[src/rtl/ones_count_sequencer.sv]
`default_nettype none
// ============================================================================
// Module      : ones_count_sequencer
// Description : Sequences a 3-input ones-counter cell (a,b,c -> {y1,y0}).
//               A WIDTH-bit word is accepted over valid/ready and cut into
//               3-bit groups (top group zero-padded). Each group is driven
//               onto the cell, held for SETTLE+1 edges so the cell output
//               settles, then sampled. The samples are summed and the total
//               ones count is returned over valid/ready.
// Revision    : 1.0 - initial release
// ----------------------------------------------------------------------------
// Parameters
//   WIDTH   input word width (>= 3)
//   SETTLE  cycles a group is held before it is sampled (>= 1)
// Optional feature
//   ONES_CHECK_EN  when defined, adds a sticky err output that is set when
//                  a sampled cell result disagrees with the popcount of the
//                  group being driven. When undefined, no err port exists.
// Ports
//   clk        in   1      clock, rising edge
//   rst        in   1      synchronous reset, active-high
//   in_valid   in   1      word offered
//   in_ready   out  1      sequencer can accept a word (IDLE only)
//   in_data    in   WIDTH  word to count
//   cnt_a      out  1      cell input a: group bit 3k
//   cnt_b      out  1      cell input b: group bit 3k+1
//   cnt_c      out  1      cell input c: group bit 3k+2
//   cnt_y1     in   1      cell result MSB
//   cnt_y0     in   1      cell result LSB
//   out_valid  out  1      out_count valid
//   out_ready  in   1      consumer takes the result
//   out_count  out  CW     total ones in the word, CW = $clog2(WIDTH+1)
//   busy       out  1      high while a group is being driven or sampled
//   err        out  1      sticky cell mismatch flag (ONES_CHECK_EN only)
// ============================================================================
module ones_count_sequencer #(
  parameter int WIDTH  = 12,
  parameter int SETTLE = 2
) (
  input  logic                       clk,
  input  logic                       rst,
  input  logic                       in_valid,
  output logic                       in_ready,
  input  logic [WIDTH-1:0]           in_data,
  output logic                       cnt_a,
  output logic                       cnt_b,
  output logic                       cnt_c,
  input  logic                       cnt_y1,
  input  logic                       cnt_y0,
  output logic                       out_valid,
  input  logic                       out_ready,
  output logic [$clog2(WIDTH+1)-1:0] out_count,
  output logic                       busy
`ifdef ONES_CHECK_EN
  ,
  output logic                       err
`endif
);

  // --------------------------------------------------------------------------
  // Derived sizes
  // --------------------------------------------------------------------------
  localparam int G  = (WIDTH + 2) / 3;                     // number of groups
  localparam int CW = $clog2(WIDTH + 1);                   // count width
  localparam int PW = 3 * G;                               // padded width
  localparam int IW = (G > 1) ? $clog2(G) : 1;             // group index width
  localparam int SW = (SETTLE > 1) ? $clog2(SETTLE) : 1;   // settle counter width

  typedef enum logic [1:0] {
    S_IDLE   = 2'd0,
    S_WAIT   = 2'd1,
    S_SAMPLE = 2'd2,
    S_DONE   = 2'd3
  } state_t;

  // --------------------------------------------------------------------------
  // State
  // --------------------------------------------------------------------------
  state_t          state_q,     state_d;
  logic [PW-1:0]   shift_q,     shift_d;     // groups still to be driven
  logic [2:0]      grp_q,       grp_d;       // group on the cell, {c,b,a}
  logic [SW-1:0]   settle_q,    settle_d;
  logic [IW-1:0]   idx_q,       idx_d;
  logic [CW-1:0]   acc_q,       acc_d;
  logic [CW-1:0]   count_q,     count_d;
  logic            in_ready_q,  in_ready_d;
  logic            out_valid_q, out_valid_d;
  logic            busy_q,      busy_d;

  logic [PW-1:0]   w_padded;
  logic [CW-1:0]   w_sample;
  logic            w_last;

  // Zero-extension pads the top group when WIDTH is not a multiple of 3.
  assign w_padded = PW'(in_data);
  // The cell result is taken as an unsigned 0..3 value; 2'b11 counts as 3
  // and X/Z on the cell pins flows straight into the sum.
  assign w_sample = CW'({cnt_y1, cnt_y0});
  assign w_last   = (idx_q == IW'(G - 1));

`ifdef ONES_CHECK_EN
  logic       err_q, err_d;
  logic [1:0] w_grp_ones;

  assign w_grp_ones = {1'b0, grp_q[0]} + {1'b0, grp_q[1]} + {1'b0, grp_q[2]};
`endif

  // --------------------------------------------------------------------------
  // Next-state and registered-output logic
  // --------------------------------------------------------------------------
  always_comb begin
    state_d  = state_q;
    shift_d  = shift_q;
    grp_d    = grp_q;
    settle_d = settle_q;
    idx_d    = idx_q;
    acc_d    = acc_q;
    count_d  = count_q;
`ifdef ONES_CHECK_EN
    err_d    = err_q;
`endif

    case (state_q)
      S_IDLE: begin
        if (in_valid && in_ready_q) begin
          // Group 0 goes straight onto the cell; the shift register keeps
          // the groups that follow it, lowest group in the low bits.
          grp_d    = w_padded[2:0];
          shift_d  = w_padded >> 3;
          acc_d    = '0;
          idx_d    = '0;
          settle_d = SW'(SETTLE - 1);
          state_d  = S_WAIT;
        end
      end

      S_WAIT: begin
        // Loading SETTLE-1 and sampling on the edge after the counter hits
        // zero gives exactly SETTLE+1 edges of hold before each sample.
        if (settle_q == '0) begin
          state_d = S_SAMPLE;
        end else begin
          settle_d = settle_q - 1'b1;
        end
      end

      S_SAMPLE: begin
        acc_d = acc_q + w_sample;
`ifdef ONES_CHECK_EN
        if ({cnt_y1, cnt_y0} != w_grp_ones) begin
          err_d = 1'b1;
        end
`endif
        if (w_last) begin
          count_d = acc_q + w_sample;
          grp_d   = 3'b000;
          state_d = S_DONE;
        end else begin
          grp_d    = shift_q[2:0];
          shift_d  = shift_q >> 3;
          settle_d = SW'(SETTLE - 1);
          idx_d    = idx_q + 1'b1;
          state_d  = S_WAIT;
        end
      end

      S_DONE: begin
        if (out_ready) begin
          state_d = S_IDLE;
        end
      end

      default: begin
        state_d = S_IDLE;
      end
    endcase

    // Handshake flags are registered copies decoded from the next state, so
    // there is no combinational path from out_ready to in_ready.
    in_ready_d  = (state_d == S_IDLE);
    out_valid_d = (state_d == S_DONE);
    busy_d      = (state_d == S_WAIT) || (state_d == S_SAMPLE);
  end

  // --------------------------------------------------------------------------
  // State register
  // --------------------------------------------------------------------------
  always_ff @(posedge clk) begin
    if (rst) begin
      state_q     <= S_IDLE;
      shift_q     <= '0;
      grp_q       <= 3'b000;
      settle_q    <= '0;
      idx_q       <= '0;
      acc_q       <= '0;
      count_q     <= '0;
      in_ready_q  <= 1'b1;
      out_valid_q <= 1'b0;
      busy_q      <= 1'b0;
`ifdef ONES_CHECK_EN
      err_q       <= 1'b0;
`endif
    end else begin
      state_q     <= state_d;
      shift_q     <= shift_d;
      grp_q       <= grp_d;
      settle_q    <= settle_d;
      idx_q       <= idx_d;
      acc_q       <= acc_d;
      count_q     <= count_d;
      in_ready_q  <= in_ready_d;
      out_valid_q <= out_valid_d;
      busy_q      <= busy_d;
`ifdef ONES_CHECK_EN
      err_q       <= err_d;
`endif
    end
  end

  // --------------------------------------------------------------------------
  // Outputs
  // --------------------------------------------------------------------------
  assign in_ready  = in_ready_q;
  assign out_valid = out_valid_q;
  assign out_count = count_q;
  assign busy      = busy_q;
  assign cnt_a     = grp_q[0];
  assign cnt_b     = grp_q[1];
  assign cnt_c     = grp_q[2];
`ifdef ONES_CHECK_EN
  assign err       = err_q;
`endif

endmodule
`default_nettype wire

[config.mk]
export PLATFORM = ihp-sg13g2
export DESIGN_NAME = ones_count_sequencer
export DESIGN_NICKNAME = d
export VERILOG_FILES = /design/src/rtl/ones_count_sequencer.sv
export SDC_FILE = /design/constraint.sdc
export NUM_CORES = 1
export LEC_CHECK = 0
export ABC_AREA = 1
export BUFFER_PORTS_ARGS = -buffer_cell sg13g2_buf_1
export CAP_MARGIN = 20
export CORE_MARGIN = 22
export CORE_UTILIZATION = 55
export CTS_CLUSTER_SIZE = 4
export DETAILED_ROUTE_END_ITERATION = 8
export GPL_TIMING_DRIVEN = 0
export HOLD_SLACK_MARGIN = 0.15
export PLACE_DENSITY_LB_ADDON = 0.15
export SETUP_SLACK_MARGIN = 0.05
export SYNTH_ARGS = -nofsm -noshare
export SYNTH_HDL_FRONTEND = slang
export SYNTH_SLANG_ARGS = --single-unit
export TNS_END_PERCENT = 10
[constraint.sdc]
create_clock -name clk -period 3 [get_ports clk]
set_clock_uncertainty 0.15 [all_clocks]
set_input_delay 0.15 -clock clk [delete_from_list [all_inputs] [get_ports clk]]
set_output_delay 0.15 -clock clk [all_outputs]
set_load 0.05 [all_outputs]
==> impl_metrics.py, run 1 <==
metrics = {
    "detailed_routing": {
        "top_layer": "Metal5",
        "metal3WireLength_mm": 1.672,
        "postRouteAntennaNets": 0,
        "vias": 1193,
        "wl_metal2_mm": 2.703,
        "dr.pass1.iters": 4,
        "drt_iter0_drc": 67,
        "viasPerCell": 5.302,
        "avgRoutedWirePerCell_um": 20.07,
        "drc": 0,
        "metal4_length_um": 131,
        "routed_wl_mm": 4.516,
    },
    "global_routing": {
        "grt_usage_pct": 5.630,
        "grt_antenna_before_repair": 0,
        "grt_max_degree": 9,
        "overflow": 0,
        "grt_pass1_wl_mm": 7.531,
        "grt_pass1_vias": 1262,
    },
    "placed_design": {
        "dpl.hpwl_mm": 3.362,
        "place_area_sq_mm": 0.002811,
        "io_buffers": 27,
        "place_ws_ns": 1.612,
        "place.gp.congestion": 0.4963,
    },
    "yosys": {
        "synth_top_area_share_pct": 57.41,
        "synth_cell_types": 25,
        "synth_most_common_cell": "dfrbpq_1",
        "synth_ff_type": "dfrbpq_1",
        "synthCells": 141,
        "synth_common_cells": "dfrbpq_1, a21oi_1, nand2_1",
        "avgSynthCellArea_sq_um": 16.95,
        "synth_seq_area_share_pct": 57.41,
        "netlist_area_sq_mm": 0.002390,
        "ys_warn_count": 1,
        "ys_top_cells_by_area": "dfrbpq_1, a21oi_1, o21ai_1, nand2_1, nor2_1",
        "ys_ff_latch": 28,
        "yosys.area.top_type": "dfrbpq_1",
    },
    "clocking": {
        "numCtsBuffers": 5,
        "cts_tree": "built",
        "path_clk_slew_ns": 0.08,
        "cts.path.max_buffers": 2,
        "h-tree-depth": 2,
        "cts.repair.resized": 0,
        "hold_buffers": 21,
        "clockRootBuffer": "buf_2",
        "clock-sinks": 28,
        "postCtsSetupRepairBufs": 0,
        "clk-insertion-delay-late_ns": 0.21,
    },
    "timing": {
        "setup_ws_ns": 1.373,
        "fin_crit_sh_pct": 54.22,
        "slew_violations": 0,
        "setup_viol": 0,
        "finalCriticalPeriod_ns": 1.627,
        "fin_setup_tns_ns": 0,
        "worst-slew-pin-transition_ns": 0.2600,
        "rsz0062_at_grt": "false",
        "drv_fanout": 0,
        "hold_viol": 0,
        "slew_headroom_pct": 89.63,
        "fmax_ghz": 0.6147,
    },
    "critical_path": {
        "cp.arrival_ns": 1.58,
        "end_kind": "register",
        "reg2reg_depth": 8,
        "crit_top_cell": "inv_4",
        "rrSetupSlack_ns": 1.37,
        "crit_start": "state_q[0]",
        "cp_cell_sequence": "inv_4, nand2_2, inv_4, nand3_1, a21oi_2, dlygate4sd3_1, a21o_1, nor2_1",
        "critPathTopFamily": "buffers and inverters",
        "crit_required_ns": 2.96,
        "path_max_fanout": 7,
        "r2r-start": "state_q[0]",
        "startpoint_type": "register",
        "critical-path-slowest-cell": "dlygate4sd3_1",
        "path_class": "register to register",
        "r2r-end": "in_ready",
        "max_stage_delay_ns": 0.39,
        "worst-path-buf-inv": 3,
    },
    "floorplanning": {
        "initial_core_util_pct": 56.55,
        "rows": 17,
        "core_area_sq_mm": 0.004226,
        "fp.dieW_um": 109.9,
        "dieArea_sq_mm": 0.01208,
        "io_pins": 28,
        "tapCellCount": 0,
        "fp.dieH_um": 109.9,
    },
    "worst_hold_path": {
        "hold_start": "cnt_y1",
        "min_path_cells": 6,
        "hold_path.class": "input port to register",
        "hold-path-endpoint": "out_count[1]",
    },
    "final_layout": {
        "antenna_cells": 0,
        "synthToLayoutAreaGrowth_pct": 33.86,
        "final_layout_size_suffix_gt1_share_pct": 6.667,
        "fin_area_sq_mm": 0.003199,
        "nNetsFinal": 245,
    },
    "power_and_ir_drop": {
        "power.leakage_nw": 84.28,
        "total_power_mw": 0.8363,
        "peakVddDrop_uv": 2096,
        "p_per_area_mw_per_mm2": 261.4,
    },
    "run_status": {
        "status": "finished clean",
    },
    "flow_run": {
        "max_cap_violations": 0,
    },
}
==> worst register-to-register path, stage by stage (launching register included) <==
cell	delay [ns]
dfrbpq_1	0.25
inv_4	0.05
nand2_2	0.13
inv_4	0.08
nand3_1	0.24
a21oi_2	0.10
dlygate4sd3_1	0.39
a21o_1	0.10
nor2_1	0.04
==> area by class of cell <==
class | instances | area (sq um)
Inverter | 11 | 74.39
Timing Repair Buffer | 52 | 567.9
Tie cell | 28 | 203.2
Sequential cell | 28 | 1372
Clock buffer | 5 | 45.36
Fill cell | 185 | 1027
Buffer | 4 | 45.36
Multi-Input combinational cell | 97 | 890.9
==> metal layers <==
metal,vias to the layer above,track usage [%]
Metal1,649,-
Metal2,511,15.93
Metal3,31,7.672
Metal4,2,0.03992
Metal5,-,0
==> cells by family after synthesis <==
family | Yosys count | share of synthesized area, %
flops | 28 | 57.41
other cells | 1 | 0.3037
simple gates | 46 | 16.25
buf+inv | 15 | 5.012
compound gates | 49 | 19.81
xor+xnor | 2 | 1.215
==> through the flow <==
| stage | instances | hold WS, ns | utilization [%] |
|---|---|---|---|
| floorplan | 168 | 0.05374 | - |
| global placement | 195 | 0.1245 | 65.82 |
| detailed placement | 199 | 0.1288 | 66.51 |
| CTS | 225 | 0.1736 | 75.70 |
| global route | 225 | 0.1964 | 75.70 |
| finish | 225 | 0.1815 | 75.70 |
==> report_power, final <==
group          internal (mW)  total [mW]  switching, mW
clock network         0.0336       0.105         0.0718
registers              0.557       0.573         0.0164
logic                 0.0658       0.158         0.0920
total                  0.656       0.836          0.180
==> state kept, by name, summed over array words and instances, names as in the netlist <==
signal,cells
acc_q,4
busy,1
grp_q,3
idx_q,2
in_ready,1
out_count,4
out_valid,1
settle_q,1
shift_q,9
state_q,2
==> cell usage in the layout (no fill, tap or decap), types with 3 or more instances in the layout <==
cell,instances
o21ai_1,14
nor2_1,9
dlygate4sd3_1,21
nor2b_1,6
dfrbpq_1,28
buf_1,34
nor3_1,3
a22oi_1,5
nand2_1,15
buf_2,5
inv_1,7
nand3_1,6
tiehi,28
a21oi_1,26
==> worst max path at each step <==
stage                     slack [ns]           end  cells after the start
after detailed placement        1.61    shift_q[3]                      9
after global placement          1.75  out_count[2]                      6
final                           1.37      in_ready                      8
after global routing            1.25      in_ready                      8
after CTS                       1.38      in_ready                      8
after floorplan                 1.77    shift_q[3]                      7
Note: power is estimated with default switching activity, not from simulation.
==> run 2, diff against run 1 <==
Settings changed: CORE_UTILIZATION 55 to 49.
Clock period 3 ns to 1.4 ns, I/O delays scaled along.
==> run 2 against run 1 <==
Against the previous run: routed wire length shrank 3.4%; sequential share of layout area shrank 0.36 points; die area grew 7.3%; power grew 120%; worst setup slack lost 1.3 ns; sequential power grew 120%; combinational power grew 100%; final cell count grew 0.89%; non-clock buffer count grew 2; final area grew 0.85%; critical path type is now input port to register; critical endpoint is now shift_q[5].
==> impl_metrics.py, run 2 (synthesized netlist as in run 1, its figures left out) <==
metrics = {
    "run_status": {
        "status": "finished clean",
    },
    "timing": {
        "worst-slew-pin-transition_ns": 0.2305,
        "fin_crit_sh_pct": 91.98,
        "fmax_ghz": 0.7766,
        "setup_ws_ns": 0.1123,
        "slew_violations": 0,
        "rsz0062_at_grt": "true",
        "slew_headroom_pct": 90.81,
        "hold_viol": 0,
        "holdWs_ns": 0.1651,
        "finalCriticalPeriod_ns": 1.288,
        "drv_fanout": 0,
        "fin_setup_tns_ns": 0,
        "setup_viol": 0,
    },
    "final_layout": {
        "largest_register_ffs": 9,
        "layout_common_cells": "buf_1, dfrbpq_1, tiehi",
        "nNetsFinal": 247,
        "final_util_pct": 68.12,
        "layout_commonest_cell": "buf_1",
        "antenna_cells": 0,
        "fillers": 252,
        "synthToLayoutAreaGrowth_pct": 35.00,
        "final_layout_size_suffix_gt1_share_pct": 8.370,
        "regMostFlops": "shift_q",
    },
    "clocking": {
        "clockRootBuffer": "buf_4",
        "cts_tree": "built",
        "cts.path.max_buffers": 2,
        "h-tree-depth": 2,
        "clock-sinks": 28,
        "numCtsBuffers": 5,
        "clk-insertion-delay-late_ns": 0.19,
        "path_clk_slew_ns": 0.05,
    },
    "critical_path": {
        "cp.arrival_ns": 1.21,
        "end_kind": "register",
        "crit_required_ns": 1.32,
        "startpoint_type": "input port",
        "path_class": "input port to register",
        "path_max_fanout": 8,
    },
    "floorplanning": {
        "io_pins": 28,
        "dieArea_sq_mm": 0.01296,
        "core_area_sq_mm": 0.004736,
        "initial_core_util_pct": 50.46,
        "rows": 18,
        "fp.dieW_um": 113.8,
        "fp.dieH_um": 113.8,
        "tapCellCount": 0,
    },
    "power_and_ir_drop": {
        "peakVddDrop_uv": 3096,
        "p_per_area_mw_per_mm2": 573.5,
        "power.leakage_nw": 109.3,
        "total_power_mw": 1.850,
    },
    "detailed_routing": {
        "drc": 0,
        "viasPerCell": 5.070,
        "dr.pass1.iters": 4,
        "drt_iter0_drc": 49,
        "avgRoutedWirePerCell_um": 19.21,
        "postRouteAntennaNets": 0,
        "routed_wl_mm": 4.361,
        "vias": 1151,
    },
    "global_routing": {
        "grt_antenna_before_repair": 0,
        "grt_usage_pct": 5.258,
        "grt_pass1_wl_mm": 7.380,
        "overflow": 0,
        "grt_max_degree": 9,
        "grt_pass1_vias": 1233,
    },
    "placed_design": {
        "place.gp.congestion": 0.4859,
        "dpl.hpwl_mm": 3.203,
        "io_buffers": 27,
        "place_ws_ns": 0.008566,
    },
    "worst_hold_path": {
        "hold_path.class": "register to register",
    },
    "flow_run": {
        "max_cap_violations": 0,
    },
}
run 2: path summary, 6_finish.rpt:
| kind | from | end | slack [ns] | cells after the start |
|---|---|---|---|---|
| setup reg to reg | state_q[0] | shift_q[0] | 0.14 | 8 |
| setup / recovery | in_valid | shift_q[5] | 0.11 | 10 |
| hold / removal | shift_q[6] | shift_q[6] | 0.17 | 2 |
| hold reg to reg | shift_q[6] | shift_q[6] | 0.17 | 2 |
run 2: worst max-delay path: stages:
cell	delay, ns
dlygate4sd3_1	0.34
buf_1	0.07
nand2_1	0.08
nor3_2	0.14
nor2_2	0.10
inv_2	0.07
buf_8	0.08
buf_2	0.11
o21ai_1	0.08
a21oi_1	0.07
run 2: final cells by class:
type,instances,area (sq um),area share (%)
multi-input cells,97,890.9,27.62
repair buffers,54,567.9,17.60
inverters,11,74.39,2.306
tie cells,28,203.2,6.299
flip-flops and latches,28,1372,42.52
clock buffers,5,72.58,2.250
plain buffers,4,45.36,1.406
run 2: routing by layer:
| metal | track usage, % | wire length, um | up-vias |
|---|---|---|---|
| Metal5 | 0 | 0 | - |
| Metal4 | 0 | 108 | 0 |
| Metal3 | 7.383 | 1641 | 18 |
| Metal2 | 14.65 | 2610 | 485 |
| Metal1 | - | - | 648 |
run 2: through the flow:
| stage | instance area [sq um] | cells |
|---|---|---|
| CTS | 3201 | 225 |
| finish | 3226 | 227 |
| global placement | 2781 | 195 |
| floorplan | 2586 | 168 |
| global route | 3226 | 227 |
| detailed placement | 2811 | 199 |
run 2: what timing repair did:
item,4_1_cts,5_1_grt
pin swaps,2,0
gates cloned,0,0
gates resized for setup,0,2
hold buffers,18,0
endpoints found under the setup margin,3,12
setup buffers,3,2
endpoints found under the hold margin,24,0
run 2: power by group:
part	switching [mW]	internal, mW	total (mW)
clock	0.158	0.132	0.290
combinational	0.192	0.131	0.323
sequential	0.0352	1.20	1.24
